## config.mk

```make
export PLATFORM = asap7
export DESIGN_NAME = spi_stream_fetch
export DESIGN_NICKNAME = d
export VERILOG_FILES = /design/src/rtl/spi_fetch_pkg.sv /design/src/rtl/spi_stream_fetch_arb.sv /design/src/rtl/spi_stream_fetch.sv
export SDC_FILE = /design/constraint.sdc
export NUM_CORES = 1
export LEC_CHECK = 0
export ABC_AREA = 1
export BUFFER_PORTS_ARGS = -buffer_cell BUFx3_ASAP7_75t_R
export CAP_MARGIN = 20
export CELL_PAD_IN_SITES_DETAIL_PLACEMENT = 1
export CELL_PAD_IN_SITES_GLOBAL_PLACEMENT = 1
export CORE_MARGIN = 1
export CORE_UTILIZATION = 51
export CORNER = BC
export DETAILED_ROUTE_END_ITERATION = 8
export HOLD_SLACK_MARGIN = 6.0
export PLACE_DENSITY_LB_ADDON = 0.1
export SYNTH_ARGS = -nofsm -noshare
export SYNTH_HDL_FRONTEND = slang
export SYNTH_HIERARCHICAL = 1
export SYNTH_MINIMUM_KEEP_SIZE = 0
export SYNTH_SLANG_ARGS = --single-unit
```

## constraint.sdc

```tcl
# times in ps, capacitances in fF
create_clock -name CLK_40 -period 705 [get_ports CLK_40]
set_clock_uncertainty 20 [all_clocks]
set_input_delay 70.5 -clock CLK_40 [delete_from_list [all_inputs] [get_ports CLK_40]]
set_output_delay 70.5 -clock CLK_40 [all_outputs]
set_load 3 [all_outputs]
```

## src/rtl/spi_fetch_pkg.sv

```systemverilog
// Shared definitions for the multi-channel SPI stream fetcher.
//   state_e      : transfer FSM states
//   DUMMY_BYTE   : filler byte clocked out while receiving
//   DEF_*        : default command/header bytes for the video (ch0) and audio (ch1) streams
//   CH_IDX_W     : width of a channel index (up to MAX_CH channels)
package spi_fetch_pkg;

  typedef enum logic [2:0] {
    S_IDLE,
    S_CMD,
    S_HDR,
    S_GAP,
    S_PAY,
    S_END,
    S_ERR
  } state_e;

  localparam logic [7:0]  DUMMY_BYTE  = 8'h00;

  localparam logic [7:0]  DEF_CMD_CH0 = 8'hFA;
  localparam logic [7:0]  DEF_CMD_CH1 = 8'hAA;
  localparam logic [7:0]  DEF_HDR_CH0 = 8'h05;
  localparam logic [7:0]  DEF_HDR_CH1 = 8'h55;

  localparam int unsigned MAX_CH      = 8;
  localparam int unsigned CH_IDX_W    = 3;

endpackage

```

## src/rtl/spi_stream_fetch_arb.sv

```systemverilog
// Round-robin channel arbiter.
//   pending   : per-channel request vector
//   last      : index of the channel served most recently
//   grant     : one-hot grant (all zero when nothing pending)
//   grant_idx : index of the granted channel
//   valid     : at least one channel pending
// The search starts at the channel after 'last' and wraps, so the
// channel just served has lowest priority.
module rr_arbiter
  import spi_fetch_pkg::*;
#(
  parameter int unsigned N_CH = 2
) (
  input  logic [N_CH-1:0]     pending,
  input  logic [CH_IDX_W-1:0] last,
  output logic [N_CH-1:0]     grant,
  output logic [CH_IDX_W-1:0] grant_idx,
  output logic                valid
);

  localparam int unsigned CW = CH_IDX_W + 1;

  logic [MAX_CH-1:0] pend_ext;
  logic [CW-1:0]     cand;
  logic              found;

  always_comb begin
    pend_ext  = MAX_CH'(pending);
    cand      = '0;
    found     = 1'b0;
    grant_idx = '0;
    for (int unsigned k = 1; k <= N_CH; k++) begin
      cand = {1'b0, last} + CW'(k);
      if (cand >= CW'(N_CH)) begin
        cand = cand - CW'(N_CH);
      end
      if (!found && pend_ext[cand[CH_IDX_W-1:0]]) begin
        found     = 1'b1;
        grant_idx = cand[CH_IDX_W-1:0];
      end
    end
    grant = found ? (N_CH'(1) << grant_idx) : '0;
    valid = found;
  end

endmodule

```

## src/rtl/spi_stream_fetch.sv

```systemverilog
// Multi-channel SPI stream fetcher. Serves N_CH sink buffers round-robin
// over a single SPI byte link: command byte, header hunt with timeout and
// retry, then payload streaming into the selected sink.
//   CLK_40, reset_n        : clock, asynchronous active-low reset
//   start                  : mark all channels pending, clear err
//   ch_req[N_CH]           : per-channel refill request pulses
//   ch_full[N_CH]          : sink bank full, ends payload early
//   ch_wr, ch_wdata        : one-hot sink write strobe and byte
//   ch_done[N_CH]          : transfer-finished pulse
//   busy, err, err_ch      : status; err is sticky until start
//   cs_n, tx_valid/ready,
//   tx_byte, rx_valid,
//   rx_byte                : byte-level SPI master interface
module spi_stream_fetch
  import spi_fetch_pkg::*;
#(
  parameter int unsigned             N_CH        = 2,
  parameter int unsigned             LEN_W       = 16,
  parameter logic [N_CH*8-1:0]       CH_CMD      = {DEF_CMD_CH1, DEF_CMD_CH0},
  parameter logic [N_CH*8-1:0]       CH_HDR      = {DEF_HDR_CH1, DEF_HDR_CH0},
  parameter logic [N_CH*LEN_W-1:0]   CH_LEN      = {16'd512, 16'd9600},
  parameter int unsigned             HDR_TIMEOUT = 64,
  parameter int unsigned             MAX_RETRY   = 3
) (
  input  logic              CLK_40,
  input  logic              reset_n,
  input  logic              start,
  input  logic [N_CH-1:0]   ch_req,
  input  logic [N_CH-1:0]   ch_full,
  output logic [N_CH-1:0]   ch_wr,
  output logic [7:0]        ch_wdata,
  output logic [N_CH-1:0]   ch_done,
  output logic              busy,
  output logic              err,
  output logic [2:0]        err_ch,
  output logic              cs_n,
  output logic              tx_valid,
  input  logic              tx_ready,
  output logic [7:0]        tx_byte,
  input  logic              rx_valid,
  input  logic [7:0]        rx_byte
);

  localparam int unsigned RETRY_W = 8;

  // Per-channel constants unpacked into fixed-size tables indexed by sel.
  logic [7:0]       cmd_tab [MAX_CH];
  logic [7:0]       hdr_tab [MAX_CH];
  logic [LEN_W-1:0] len_tab [MAX_CH];

  for (genvar g = 0; g < MAX_CH; g++) begin : g_tab
    if (g < N_CH) begin : g_used
      assign cmd_tab[g] = CH_CMD[g*8 +: 8];
      assign hdr_tab[g] = CH_HDR[g*8 +: 8];
      assign len_tab[g] = CH_LEN[g*LEN_W +: LEN_W];
    end else begin : g_unused
      assign cmd_tab[g] = DUMMY_BYTE;
      assign hdr_tab[g] = DUMMY_BYTE;
      assign len_tab[g] = '0;
    end
  end

  logic [MAX_CH-1:0] full_ext;
  assign full_ext = MAX_CH'(ch_full);

  state_e               state_q,    state_d;
  logic [CH_IDX_W-1:0]  sel_q,      sel_d;
  logic [N_CH-1:0]      sel_oh_q,   sel_oh_d;
  logic [CH_IDX_W-1:0]  last_q,     last_d;
  logic [LEN_W-1:0]     cnt_q,      cnt_d;
  logic [RETRY_W-1:0]   retry_q,    retry_d;
  logic [N_CH-1:0]      pending_q,  pending_d;
  logic                 err_q,      err_d;
  logic [2:0]           err_ch_q,   err_ch_d;
  logic                 cs_n_q,     cs_n_d;
  logic                 tx_valid_q, tx_valid_d;
  logic [7:0]           tx_byte_q,  tx_byte_d;
  logic [N_CH-1:0]      ch_wr_q,    ch_wr_d;
  logic [7:0]           ch_wdata_q, ch_wdata_d;
  logic [N_CH-1:0]      ch_done_q,  ch_done_d;
  logic                 busy_q,     busy_d;

  logic [N_CH-1:0]      arb_grant;
  logic [CH_IDX_W-1:0]  arb_idx;
  logic                 arb_valid;
  logic [N_CH-1:0]      pend_clr;
  logic [LEN_W-1:0]     cnt_inc;

  rr_arbiter #(
    .N_CH (N_CH)
  ) u_arb (
    .pending   (pending_q),
    .last      (last_q),
    .grant     (arb_grant),
    .grant_idx (arb_idx),
    .valid     (arb_valid)
  );

  always_comb begin
    state_d    = state_q;
    sel_d      = sel_q;
    sel_oh_d   = sel_oh_q;
    last_d     = last_q;
    cnt_d      = cnt_q;
    retry_d    = retry_q;
    err_d      = err_q & ~start;
    err_ch_d   = err_ch_q;
    ch_wr_d    = '0;
    ch_wdata_d = ch_wdata_q;
    pend_clr   = '0;
    cnt_inc    = cnt_q + LEN_W'(1);

    case (state_q)
      S_IDLE: begin
        if (arb_valid) begin
          state_d  = S_CMD;
          sel_d    = arb_idx;
          sel_oh_d = arb_grant;
          last_d   = arb_idx;
          retry_d  = '0;
          cnt_d    = '0;
          // The request is consumed when the channel is granted, so a
          // refill request arriving during the transfer queues a further
          // pass instead of being absorbed by the one in progress.
          pend_clr = arb_grant;
        end
      end
      S_CMD: begin
        if (tx_valid_q && tx_ready) begin
          state_d = S_HDR;
          cnt_d   = '0;
        end
      end
      S_HDR: begin
        if (rx_valid) begin
          if (rx_byte == hdr_tab[sel_q]) begin
            state_d = S_PAY;
            cnt_d   = '0;
          end else begin
            cnt_d = cnt_inc;
            if (cnt_inc == LEN_W'(HDR_TIMEOUT)) begin
              if (retry_q < RETRY_W'(MAX_RETRY)) begin
                retry_d = retry_q + RETRY_W'(1);
                state_d = S_GAP;
              end else begin
                state_d = S_ERR;
              end
            end
          end
        end
      end
      S_GAP: begin
        state_d = S_CMD;
      end
      S_PAY: begin
        if (rx_valid) begin
          if (full_ext[sel_q]) begin
            state_d = S_END;
          end else begin
            ch_wr_d    = sel_oh_q;
            ch_wdata_d = rx_byte;
            cnt_d      = cnt_inc;
            if (cnt_inc == len_tab[sel_q]) begin
              state_d = S_END;
            end
          end
        end
      end
      S_END: begin
        state_d = S_IDLE;
      end
      S_ERR: begin
        state_d = S_IDLE;
      end
      default: begin
        state_d = S_IDLE;
      end
    endcase

    if (state_d == S_ERR) begin
      err_d    = 1'b1;
      err_ch_d = sel_q;
    end

    // Sets win over a same-cycle clear.
    pending_d = (pending_q & ~pend_clr) | ch_req | {N_CH{start}};

    // Outputs are decoded from the next state so the registered copies
    // line up with state_q.
    cs_n_d     = 1'b1;
    tx_valid_d = 1'b0;
    tx_byte_d  = DUMMY_BYTE;
    ch_done_d  = '0;
    busy_d     = (state_d != S_IDLE);
    case (state_d)
      S_CMD: begin
        cs_n_d     = 1'b0;
        tx_valid_d = 1'b1;
        tx_byte_d  = cmd_tab[sel_d];
      end
      S_HDR, S_PAY: begin
        cs_n_d     = 1'b0;
        tx_valid_d = 1'b1;
      end
      S_END: begin
        ch_done_d = sel_oh_d;
      end
      default: ;
    endcase
  end

  always_ff @(posedge CLK_40 or negedge reset_n) begin
    if (!reset_n) begin
      state_q    <= S_IDLE;
      sel_q      <= '0;
      sel_oh_q   <= '0;
      last_q     <= CH_IDX_W'(N_CH - 1);
      cnt_q      <= '0;
      retry_q    <= '0;
      pending_q  <= '0;
      err_q      <= 1'b0;
      err_ch_q   <= '0;
      cs_n_q     <= 1'b1;
      tx_valid_q <= 1'b0;
      tx_byte_q  <= '0;
      ch_wr_q    <= '0;
      ch_wdata_q <= '0;
      ch_done_q  <= '0;
      busy_q     <= 1'b0;
    end else begin
      state_q    <= state_d;
      sel_q      <= sel_d;
      sel_oh_q   <= sel_oh_d;
      last_q     <= last_d;
      cnt_q      <= cnt_d;
      retry_q    <= retry_d;
      pending_q  <= pending_d;
      err_q      <= err_d;
      err_ch_q   <= err_ch_d;
      cs_n_q     <= cs_n_d;
      tx_valid_q <= tx_valid_d;
      tx_byte_q  <= tx_byte_d;
      ch_wr_q    <= ch_wr_d;
      ch_wdata_q <= ch_wdata_d;
      ch_done_q  <= ch_done_d;
      busy_q     <= busy_d;
    end
  end

  assign ch_wr    = ch_wr_q;
  assign ch_wdata = ch_wdata_q;
  assign ch_done  = ch_done_q;
  assign busy     = busy_q;
  assign err      = err_q;
  assign err_ch   = err_ch_q;
  assign cs_n     = cs_n_q;
  assign tx_valid = tx_valid_q;
  assign tx_byte  = tx_byte_q;

endmodule
```

==> results of run 1 <==
==> power by group <==
group / switching [mW] / internal, mW / total (mW)
combinational: 0.177 / 0.0997 / 0.277
sequential: 0.0184 / 0.129 / 0.147
clock: 0.0457 / 0.0407 / 0.0864
==> cells by family (layout without fill, tap and decap cells) <==
logic type | after synthesis | count (layout) | synth area share, %
other cells | 3 | 62 | 0.227
simple gates | 187 | 187 | 34.8
buf+inv | 106 | 148 | 9.53
flops | 58 | 58 | 38.0
compound gates | 85 | 85 | 16.3
xor+xnor | 4 | 4 | 1.11
==> layer usage <==
layer / vias to the layer above / wire, microns / global-route usage (%)
M1: 1515 / - / -
M2: 2193 / 461 / 20.7
M3: 152 / 585 / 19.2
M4: 29 / 67 / 1.99
M5: 2 / 31 / 3.24
M6: 0 / 2 / 0
M7: - / 0 / 0
==> layout make-up <==
cell class / count / share of cell area, %
clock buffer: 15 / 2.04
clock inverter: 1 / 0.132
inverter: 90 / 6.17
multi-input combinational: 276 / 45.5
sequential: 58 / 33.1
tap: 78 / 3.43
tie: 62 / 4.09
timing repair buffer: 42 / 5.51
==> metrics by stage <==
stage,cell area (sq um),instances
4_1_cts,66.3,621
5_1_grt,66.4,622
3_3_place_gp,64.9,605
3_5_place_dp,64.9,605
2_1_floorplan,60.4,502
6_report,66.4,622
==> flip-flops by register name (all words and copies together) (netlist names) <==
| register | count |
|---|---|
| tx_valid | 1 |
| ch_wr | 2 |
| pending_q | 2 |
| err_ch | 3 |
| retry_q | 8 |
| ch_wdata | 8 |
| sel_oh_q | 2 |
| cs_n | 1 |
| sel_q | 3 |
| ch_done | 2 |
| cnt_q | 16 |
| err | 1 |
| busy | 1 |
| state_q | 3 |
| last_q | 3 |
| tx_byte | 2 |
==> how the worst max path moves through the flow <==
stage                      endpoint  cells after the start
after floorplan           err_ch[0]                     11
after global placement    err_ch[1]                     12
after detailed placement  err_ch[2]                     14
after CTS                 err_ch[2]                     12
after global routing      err_ch[2]                     12
final                     err_ch[2]                     12
==> cells in the mapped netlist, types with 3 or more instances <==
cell         count
INVx2            5
AND2x2          12
OAI21x1         21
NOR2x2          24
BUFx2           13
NAND2x2          9
NAND3x1         13
AO22x1           4
INVx1           82
AOI21x1         18
XOR2x2           4
AO32x1           4
NAND2x1         39
NOR3x1          11
INVx3            3
DFFASRHQNx1     58
AND3x1          23
AO21x1          22
OA21x2           7
NOR2x1          48
OAI22x1          3
==> tightest hold or removal path: stages <==
cell     delay [ps]
BUFx3            10
NOR2x1            7
OAI21x1           5
==> cells in the final DEF, fill, tap and decap left out, types with 12 or more instances in the layout <==
cell and instances:
AND3x1 23, AND2x2 12, NAND2x1 39, BUFx2 14
NOR2x1 48, INVx1 82, DFFASRHQNx1 58, BUFx3 41
OAI21x1 21, TIEHIx1 58, AOI21x1 18, AO21x1 22
NAND3x1 13, NOR2x2 24
==> results.md, run 1 <==
* ANT cells at 0
* Worst EP arrival at 341 ps
* Worst R2R Start: cnt_q[8]
* CP max FO at 6
* Worst Reg-to-Reg Cells at 12
* Crit path launch: cnt_q[8]
* R2r setup slk at 376 ps
* Seq/Total Area, Yosys at 38.0%
* Cell variety after synth at 34
* Avg WL per Cell at 1.85 microns
* Largest cells by area after synthesis: DFFASRHQNx1 38%, NOR2x1 7.3%, INVx1 6.2%
* Synth Flop Type: DFFASRHQNx1
* Fmax at 3040 MHz
* First-pass GRT wire length at 1900 microns
* Post-synth top area share at 38.0%
* Hold Startpoint: ch_req[1]
* Final HPWL from detailed placement at 913 microns
* Critical-path top delay cell: DFFASRHQNx1
* Worst Path Buf+Inv at 1
* RePlAce Congestion at 0.565
* Cell Chain, Critical Path: NOR2x2 -> NAND2x1 -> INVx1 -> NAND2x1 -> NAND2x1 -> OAI21x1 -> NAND3x1 -> OAI21x1 -> AOI21x1 -> NAND3x1 -> NOR3x1 -> NOR2x2
* Reg area at 22.0 sq um
* CTS Buf Count at 9
* Max-Cap Viols at 0
* Grt total ovfl at 0
* Die Span Y at 12.6 microns
* Slew headroom at 55.2%
* Worst skew pair latency at 45 ps
* Async SR Flop Fraction at 100%
* Setup TNS at 0 ps
* Setup Buffers After CTS at 0
* Share of cells above drive strength 1 at 23.5%
* Post-Syn Area per Cell at 0.131 sq um
* Pwr Density at 7690 nW/um^2
* Iter 0 DRT Violations at 87
* Hold Crit Class: in2reg
* CTS tree: built
* Routed Antenna Nets at 0
* Vias per cell at 6.26
* VDD IR-drop max at 0.00311 V
* H-tree Lvls at 3
* Root Driver: BUFx2
* Fin util at 59.6%
* Cell Rows at 39
* Multi-input logic area at 30.2 sq um
* Area growth syn-to-layout at 14.8%
* RSZ-0062 raised after global routing: false
* Worst setup EP type: flop
* Setup CP Type: reg2reg
* Area of the mapped netlist at 57.8 sq um
* CTS max path bufs at 2
* Pre-CTS WS at 380 ps
* Minimum clock period at 329 ps
* Largest net degree at the start of global routing at 59
* Setup Viol. Count Final at 0
* Slew at the pin with the worst max-slew slack at 143 ps
* Hold EP: pending_q[1]
* Die area at 160 sq um
* All-layer global routing usage at 9.24%
* Cells after synthesis at 443
* Fillers at 858
* Final period util at 46.7%
* Worst Setup Slack, final at 376 ps
* Starting Density at 51.9%
* Hold Path Stages at 3
* Worst endpoint required time at 717 ps
* Status: finished clean
* #FFs+latches synth at 58
* Number of global-route vias before repair at 3,934
* Largest area contributor in the netlist: DFFASRHQNx1
* Hold slack final at 13.1 ps
* Pwr Total at 511 uW
* Warnings, synthesis at 33
* Core area at 111 sq um
* Vias at 3,891
* Nets at 556
* Routed WL at 1150 microns
* P_leak at 32.1 nW
* Crit path largest cell delay at 71 ps
* Critical Path Most Common Cell: NAND2x1
* Top Ports at 44
* Reg-to-reg critical path endpoint: err_ch[2]
* Hold Vio Cnt, Final at 0
* Fin. max-slew vios at 0
* Post-CTS Resized at 0
* DRT Pass-1 Iters at 3
* # hold bufs at CTS at 0
* Critical Path Source Type: flop
* Die X at 12.6 microns
* DRC at 0
* PortBufs at 41
* Sink Count at 58
* CP delay by family, top: simple AND/OR/NAND/NOR gates
* CTS clk-pin slew, worst paths at 22 ps
Power figures use the tool's default switching activity.
==> inputs of run 2 (changes only) <==
--- a/config.mk
+++ b/config.mk
@@ -5,13 +5,13 @@
 export SDC_FILE = /design/constraint.sdc
 export NUM_CORES = 1
 export LEC_CHECK = 0
-export ABC_AREA = 1
+export ABC_AREA = 0
 export BUFFER_PORTS_ARGS = -buffer_cell BUFx3_ASAP7_75t_R
 export CAP_MARGIN = 20
 export CELL_PAD_IN_SITES_DETAIL_PLACEMENT = 1
 export CELL_PAD_IN_SITES_GLOBAL_PLACEMENT = 1
 export CORE_MARGIN = 1
-export CORE_UTILIZATION = 51
+export CORE_UTILIZATION = 43
 export CORNER = BC
 export DETAILED_ROUTE_END_ITERATION = 8
 export HOLD_SLACK_MARGIN = 6.0
==> constraint.sdc (replaced) <==
# times in ps, capacitances in fF
create_clock -name CLK_40 -period 300 [get_ports CLK_40]
set_clock_uncertainty 20 [all_clocks]
set_input_delay 30 -clock CLK_40 [delete_from_list [all_inputs] [get_ports CLK_40]]
set_output_delay 30 -clock CLK_40 [all_outputs]
set_load 3 [all_outputs]
==> results.md, run 2 <==
* Vias at 3,574 (was 3,891)
* CTS tree: built (unchanged)
* Root Driver: BUFx2 (unchanged)
* Core area at 111 sq um (unchanged)
* Largest net degree at the start of global routing at 34 (was 59)
* Commonest cells after routing, fill and taps aside: 59 x BUFx3, 58 x DFFASRHQNx1, 58 x TIEHIx1, 51 x INVx1, 48 x BUFx2 (was 82 x INVx1, 58 x DFFASRHQNx1, 58 x TIEHIx1, 48 x NOR2x1, 41 x BUFx3)
* Switch share at 42.7% (was 47.2%)
* Largest area contributor in the netlist: DFFASRHQNx1 (unchanged)
* ANT cells at 0 (unchanged)
* Xor and xnor fraction of the mapped netlist area at 2.40% (was 1.11%)
* Minimum clock period at 285 ps (was 329 ps)
* Post-synth top area share at 45.1% (was 38.0%)
* P_leak at 32.5 nW (was 32.1 nW)
* Fin. max-slew vios at 0 (unchanged)
* Area growth syn-to-layout at 25.0% (was 14.8%)
* Sink Count at 58 (unchanged)
* Final HPWL from detailed placement at 756 microns (was 913 microns)
* Routed WL at 1030 microns (was 1150 microns)
* Nets at 507 (was 556)
* Cell variety after synth at 42 (was 34)
* Most frequent cell after synthesis: DFFASRHQNx1 (was INVx1)
* Largest family of logic cells by synthesized area: compound AO/OA/AOI/OAI gates (was simple AND/OR/NAND/NOR gates)
* Top reg by flops: cnt_q (unchanged)
* VDD IR-drop max at 0.00662 V (was 0.00311 V)
* First-pass GRT wire length at 1740 microns (was 1900 microns)
* DRC at 0 (unchanged)
* R2r setup slk at 15 ps (was 376 ps)
* Async SR Flop Fraction at 100% (unchanged)
* P_sw at 496 uW (was 241 uW)
* PortBufs at 41 (unchanged)
* H-tree Lvls at 3 (unchanged)
* M2 wire length at 439 microns (was 461 microns)
* Critical Path Source Type: flop (unchanged)
* Share of cells above drive strength 1 at 34.0% (was 23.5%)
* Pwr Total at 1.16 mW (was 511 uW)
* Cell Chain, Critical Path: OR5x2 -> NOR3x2 -> XNOR2x2 -> OR4x1 -> OA21x2 -> NOR2x1 -> OA21x2 (was NOR2x2 -> NAND2x1 -> INVx1 -> NAND2x1 -> NAND2x1 -> OAI21x1 -> NAND3x1 -> OAI21x1 -> AOI21x1 -> NAND3x1 -> NOR3x1 -> NOR2x2)
* Worst skew pair latency at 45 ps (about the same)
* Largest cells by area after synthesis: DFFASRHQNx1 45%, AO21x1 5.6%, OA21x2 4.8% (was DFFASRHQNx1 38%, NOR2x1 7.3%, INVx1 6.2%)
* Worst endpoint required time at 312 ps (was 717 ps)
* Critical Path Most Common Cell: OA21x2 (was NAND2x1)
* Grt total ovfl at 0 (unchanged)
* Commonest non-fill, non-tap cell in the layout: BUFx3 (was INVx1)
* All-layer global routing usage at 8.39% (was 9.24%)
* Reg power frac at 29.4% (was 28.9%)
* Worst EP arrival at 297 ps (was 341 ps)
* Pwr Density at 19,100 nW/um^2 (was 7690 nW/um^2)
* Iter 0 DRT Violations at 118 (was 87)
* Avg WL per Cell at 1.79 microns (was 1.85 microns)
* Critical-path top delay cell: OR5x2 (was DFFASRHQNx1)
* CTS Buf Count at 9 (unchanged)
* Clock power share at 18.3% (was 16.9%)
* Simple-gate share of the synthesized area at 21.2% (was 34.8%)
* Synth Flop Type: DFFASRHQNx1 (unchanged)
* Worst Reg-to-Reg Cells at 7 (was 12)
* Die area at 160 sq um (about the same)
* Cells after synthesis at 348 (was 443)
* Top layer used by detailed routing: M5 (was M6)
* CTS clk-pin slew, worst paths at 21 ps (was 22 ps)
* Slew at the pin with the worst max-slew slack at 120 ps (was 143 ps)
* Number of global-route vias before repair at 3,530 (was 3,934)
* CP max FO at 9 (was 6)
* Routed Antenna Nets at 0 (unchanged)
* CP delay by family, top: simple AND/OR/NAND/NOR gates (unchanged)
* WL M4 at 69 microns (was 67 microns)
* Reg-to-reg critical path endpoint: err_ch[0] (was err_ch[2])
* Die X at 12.6 microns (about the same)
* DRT Pass-1 Iters at 4 (was 3)
* Post-Syn Area per Cell at 0.140 sq um (was 0.131 sq um)
* Synth cell count leaders: 58 x DFFASRHQNx1, 51 x INVx1, 31 x AO21x1 (was 82 x INVx1, 58 x DFFASRHQNx1, 48 x NOR2x1)
* Vias per cell at 6.25 (was 6.26)
* Die Span Y at 12.6 microns (about the same)
* Setup TNS at 0 ps (unchanged)
* Worst R2R Start: cnt_q[4] (was cnt_q[8])
* Crit path largest cell delay at 57 ps (was 71 ps)
* Final period util at 94.9% (was 46.7%)
* Seq/Total Area, Yosys at 45.1% (was 38.0%)
* CTS max path bufs at 2 (unchanged)
* RePlAce Congestion at 0.530 (was 0.565)
* Slew headroom at 62.7% (was 55.2%)
* Setup CP Type: reg2reg (unchanged)
* Status: finished clean (unchanged)
* Setup Viol. Count Final at 0 (unchanged)
* Top Ports at 44 (unchanged)
* Worst Path Buf+Inv at 0 (was 1)
* Fmax at 3510 MHz (was 3040 MHz)
* Hold Vio Cnt, Final at 0 (unchanged)
* M3 WL at 489 microns (was 585 microns)
* Area of the mapped netlist at 48.7 sq um (was 57.8 sq um)
* Setup Buffers After CTS at 0 (unchanged)
* #FFs+latches synth at 58 (unchanged)
* Max-Cap Viols at 0 (unchanged)
* Combinational Power Share at 52.3% (was 54.2%)
* Hold Crit Class: in2async (was in2reg)
* Max reg flops at 16 (unchanged)
* Adder-cell share of the synthesized area at 0% (unchanged)
* Cell Rows at 39 (unchanged)
* Worst setup EP type: flop (unchanged)
* RSZ-0062 raised after global routing: false (unchanged)
* Internal Power at 667 uW (was 269 uW)
* Warnings, synthesis at 33 (unchanged)
* Starting Density at 43.7% (was 51.9%)
* Hold slack final at 11.8 ps (was 13.1 ps)
* Compound-Gate Fraction of Synth Area at 22.0% (was 16.3%)
## run 2: cell types whose count changed after synthesis, moves of 9 or more
cell / delta
NAND3x1: -12
OA21x2: +16
NAND2x1: -17
INVx1: -31
NAND2x2: -9
NOR2x2: -24
NOR2x1: -29
NOR3x1: -10
AO21x1: +9
## run 2: worst max path at each step
| stage | from | endpoint | slack [ps] | depth (start not counted) |
|---|---|---|---|---|
| 2_1_floorplan | cnt_q[0] | err_ch[0] | 24 | 10 |
| 3_3_place_gp | cnt_q[0] | err_ch[0] | 15 | 7 |
| 3_5_place_dp | cnt_q[0] | err_ch[0] | 12 | 7 |
| 4_1_cts | cnt_q[4] | err_ch[0] | 8 | 7 |
| 5_1_grt | cnt_q[0] | err_ch[0] | 9 | 7 |
| 6_report | cnt_q[4] | err_ch[0] | 15 | 7 |
## run 2: what timing repair did
item	4_1_cts	5_1_grt
setup endpoints to repair	0	1
hold endpoints to repair	44	0
hold buffers	37	0
resized for setup	0	1
## run 2: area by class of cell
class                      count  area [sq um]
multi-input combinational    211          22.2
clock inverter                 1        0.0729
tap                           78          2.27
timing repair buffer          96          7.86
sequential                    58          22.0
clock buffer                  14          1.44
inverter                      52          2.32
tie                           62          2.71
fill                         813          50.6
## run 2: power by group through the flow
stage	Clock (mW)	Combinational (mW)	Sequential (mW)
floorplan	0	0.506	0.336
global placement	0	0.593	0.347
detailed placement	0	0.599	0.348
CTS	0.216	0.610	0.342
global route	0.227	0.638	0.346
finish	0.213	0.609	0.341
## run 2: through the flow
stage / util [%] / cells / setup slack [ps] / area, sq um
after floorplan: - / 407 / 23.5 / 51.3
after global placement: 50.8 / 520 / 14.9 / 56.6
after detailed placement: 50.8 / 520 / 12.4 / 56.6
after CTS: 54.6 / 572 / 8.11 / 60.9
after global routing: 54.6 / 572 / 8.56 / 60.9
final: 54.6 / 572 / 15.4 / 60.9
## run 2: cells by family after synthesis
family                 Yosys count
AND/OR/NAND/NOR                106
other                            3
flip-flops                      58
buffers and inverters           76
XOR/XNOR                         7
AO/OA/AOI/OAI                   98
## run 2: routing by layer
layer / track usage [%] / vias to the layer above
M7: 0 / -
M6: 0 / 0
M5: 2.47 / 0
M4: 2.59 / 31
M3: 15.9 / 167
M2: 20.5 / 2000
M1: - / 1376
## run 2: worst min-delay path: stages
cell and delay, ps:
BUFx2 10, BUFx2 11, BUFx2 11, BUFx3 12, BUFx3 27
==> inputs of run 3 (changes only) <==
--- a/config.mk
+++ b/config.mk
@@ -16,6 +16,7 @@
 export DETAILED_ROUTE_END_ITERATION = 8
 export HOLD_SLACK_MARGIN = 6.0
 export PLACE_DENSITY_LB_ADDON = 0.1
+export RECOVER_POWER = 50
 export SYNTH_ARGS = -nofsm -noshare
 export SYNTH_HDL_FRONTEND = slang
 export SYNTH_HIERARCHICAL = 1
==> results.md, run 3 (same netlist as run 2, synthesis figures left out) <==
* Status: finished clean (unchanged)
* Final period util at 94.8% (was 94.9%)
* Commonest non-fill, non-tap cell in the layout: BUFx2 (was BUFx3)
* CTS tree: built (unchanged)
* DRC at 0 (unchanged)
* CTS clk-pin slew, worst paths at 21 ps (about the same)
* Final HPWL from detailed placement at 756 microns (unchanged)
* RSZ-0062 raised after global routing: false (unchanged)
* Worst setup EP type: flop (unchanged)
* Setup TNS at 0 ps (unchanged)
* VDD IR-drop max at 0.00650 V (was 0.00662 V)
* Critical-path top delay cell: OR5x2 (unchanged)
* Worst skew pair latency at 45 ps (about the same)
* Root Driver: BUFx2 (unchanged)
* DRT Pass-1 Iters at 4 (unchanged)
* Die X at 12.6 microns (unchanged)
* Critical Path Source Type: flop (unchanged)
* Worst endpoint required time at 312 ps (about the same)
* Vias at 3,574 (unchanged)
* Fmax at 3520 MHz (was 3510 MHz)
* Hold Crit Class: in2reg (was in2async)
* CTS max path bufs at 2 (unchanged)
* RePlAce Congestion at 0.530 (unchanged)
* Largest net degree at the start of global routing at 34 (unchanged)
* Slew headroom at 62.7% (about the same)
* P_leak at 32.1 nW (was 32.5 nW)
* Setup Buffers After CTS at 0 (unchanged)
* Critical Path Most Common Cell: OA21x2 (unchanged)
* Top Ports at 44 (unchanged)
* Grt total ovfl at 0 (unchanged)
* ANT cells at 0 (unchanged)
* Area growth syn-to-layout at 24.6% (was 25.0%)
* Crit path largest cell delay at 57 ps (about the same)
* Die Span Y at 12.6 microns (unchanged)
* Hold Vio Cnt, Final at 0 (unchanged)
* Nets at 507 (unchanged)
* Worst Path Buf+Inv at 0 (unchanged)
* Avg WL per Cell at 1.80 microns (was 1.79 microns)
* Number of global-route vias before repair at 3,530 (unchanged)
* All-layer global routing usage at 8.39% (unchanged)
* Setup CP Type: reg2reg (unchanged)
* Sink Count at 58 (unchanged)
* CP delay by family, top: simple AND/OR/NAND/NOR gates (unchanged)
* Vias per cell at 6.25 (unchanged)
* First-pass GRT wire length at 1740 microns (unchanged)
* PortBufs at 41 (unchanged)
* Minimum clock period at 284 ps (was 285 ps)
* Fillers at 821 (was 813)
* Commonest cells after routing, fill and taps aside: 62 x BUFx2, 58 x DFFASRHQNx1, 58 x TIEHIx1, 51 x INVx1, 45 x BUFx3 (was 59 x BUFx3, 58 x DFFASRHQNx1, 58 x TIEHIx1, 51 x INVx1, 48 x BUFx2)
* CP max FO at 9 (unchanged)
* Core area at 111 sq um (unchanged)
* Fin. max-slew vios at 0 (unchanged)
* Placed Instance Area at 56.6 sq um (unchanged)
* Share of cells above drive strength 1 at 34.0% (unchanged)
* Starting Density at 43.7% (unchanged)
* Finished Cell Area at 60.7 sq um (was 60.9 sq um)
* Slew at the pin with the worst max-slew slack at 119 ps (was 120 ps)
* Pwr Density at 19,100 nW/um^2 (about the same)
* CTS Buf Count at 9 (unchanged)
* Fin util at 54.4% (was 54.6%)
* Routed Antenna Nets at 0 (unchanged)
* Iter 0 DRT Violations at 116 (was 118)
* Max-Cap Viols at 0 (unchanged)
* Cell Chain, Critical Path: OR5x2 -> NOR3x2 -> XNOR2x2 -> OR4x1 -> OA21x2 -> NOR2x1 -> OA21x2 (unchanged)
* H-tree Lvls at 3 (unchanged)
* Max reg flops at 16 (unchanged)
* Cell Rows at 39 (unchanged)
* Worst EP arrival at 297 ps (about the same)
* Setup Viol. Count Final at 0 (unchanged)
* Die area at 160 sq um (unchanged)
* Top reg by flops: cnt_q (unchanged)
* Routed WL at 1030 microns (about the same)
-- run 3: changes by cell type in the layout (fill, tap and decap cells not counted) --
| cell | change |
|---|---|
| BUFx2 | +14 |
| BUFx3 | -14 |
-- run 3: worst reg2reg max path: cells and delay by family (launching register included) --
kind,cells,stage delay [ps]
AND/OR/NAND/NOR,4,127
AO/OA/AOI/OAI,2,50
flip-flops,1,45
XOR/XNOR,1,31
-- run 3: power by group --
part / leakage, nW / internal [mW] / switching [mW]
logic: 24.7 / 0.262 / 0.343
registers: 6.19 / 0.292 / 0.0495
clock network: 1.14 / 0.109 / 0.104
total: 32.1 / 0.663 / 0.497
-- run 3: repair_timing --
item | CTS | global route
hold endpoints to repair | 44 | 0
gates resized for setup | 0 | 1
hold buffers | 37 | 0
endpoints found under the setup margin | 0 | 1
-- run 3: routing by layer --
metal | wire length, microns | global-route usage (%) | part of all wire (%)
M2 | 445 | 20.5 | 43
M3 | 491 | 15.9 | 48
M4 | 67 | 2.59 | 6.5
M5 | 26 | 2.47 | 2.5
M6 | 0 | 0 | 0
M7 | 0 | 0 | 0
-- run 3: layout make-up --
type | count | area, sq um | share of cell area (%)
Timing Repair Buffer | 96 | 7.65 | 12.6
Tap cell | 78 | 2.27 | 3.75
Clock buffer | 14 | 1.44 | 2.38
Multi-Input combinational cell | 211 | 22.2 | 36.6
Sequential cell | 58 | 22.0 | 36.2
Tie cell | 62 | 2.71 | 4.47
Inverter | 52 | 2.32 | 3.82
Clock inverter | 1 | 0.0729 | 0.120
-- run 3: stage by stage --
step	hold slack (ps)	std cells	worst slack (ps)	total power, mW
final	12.8	572	15.6	1.16
after global routing	8.45	572	8.56	1.21
after CTS	11.6	572	8.11	1.17
after detailed placement	18.6	520	12.4	0.948
after global placement	18.0	520	14.9	0.940
after floorplan	-15.8	407	23.5	0.842
-- run 3: final timing paths --
path / startpoint / endpoint / slack [ps] / cells after the start
max: cnt_q[4] / err_ch[0] / 16 / 7
min: rx_byte[5] / ch_wdata[5] / 13 / 5
max reg2reg: cnt_q[4] / err_ch[0] / 16 / 7
min reg2reg: last_q[0] / last_q[0] / 19 / 1
max in group asynchronous: reset_n / last_q[0] / 176 / 5
min in group asynchronous: reset_n / ch_wdata[1] / 18 / 5
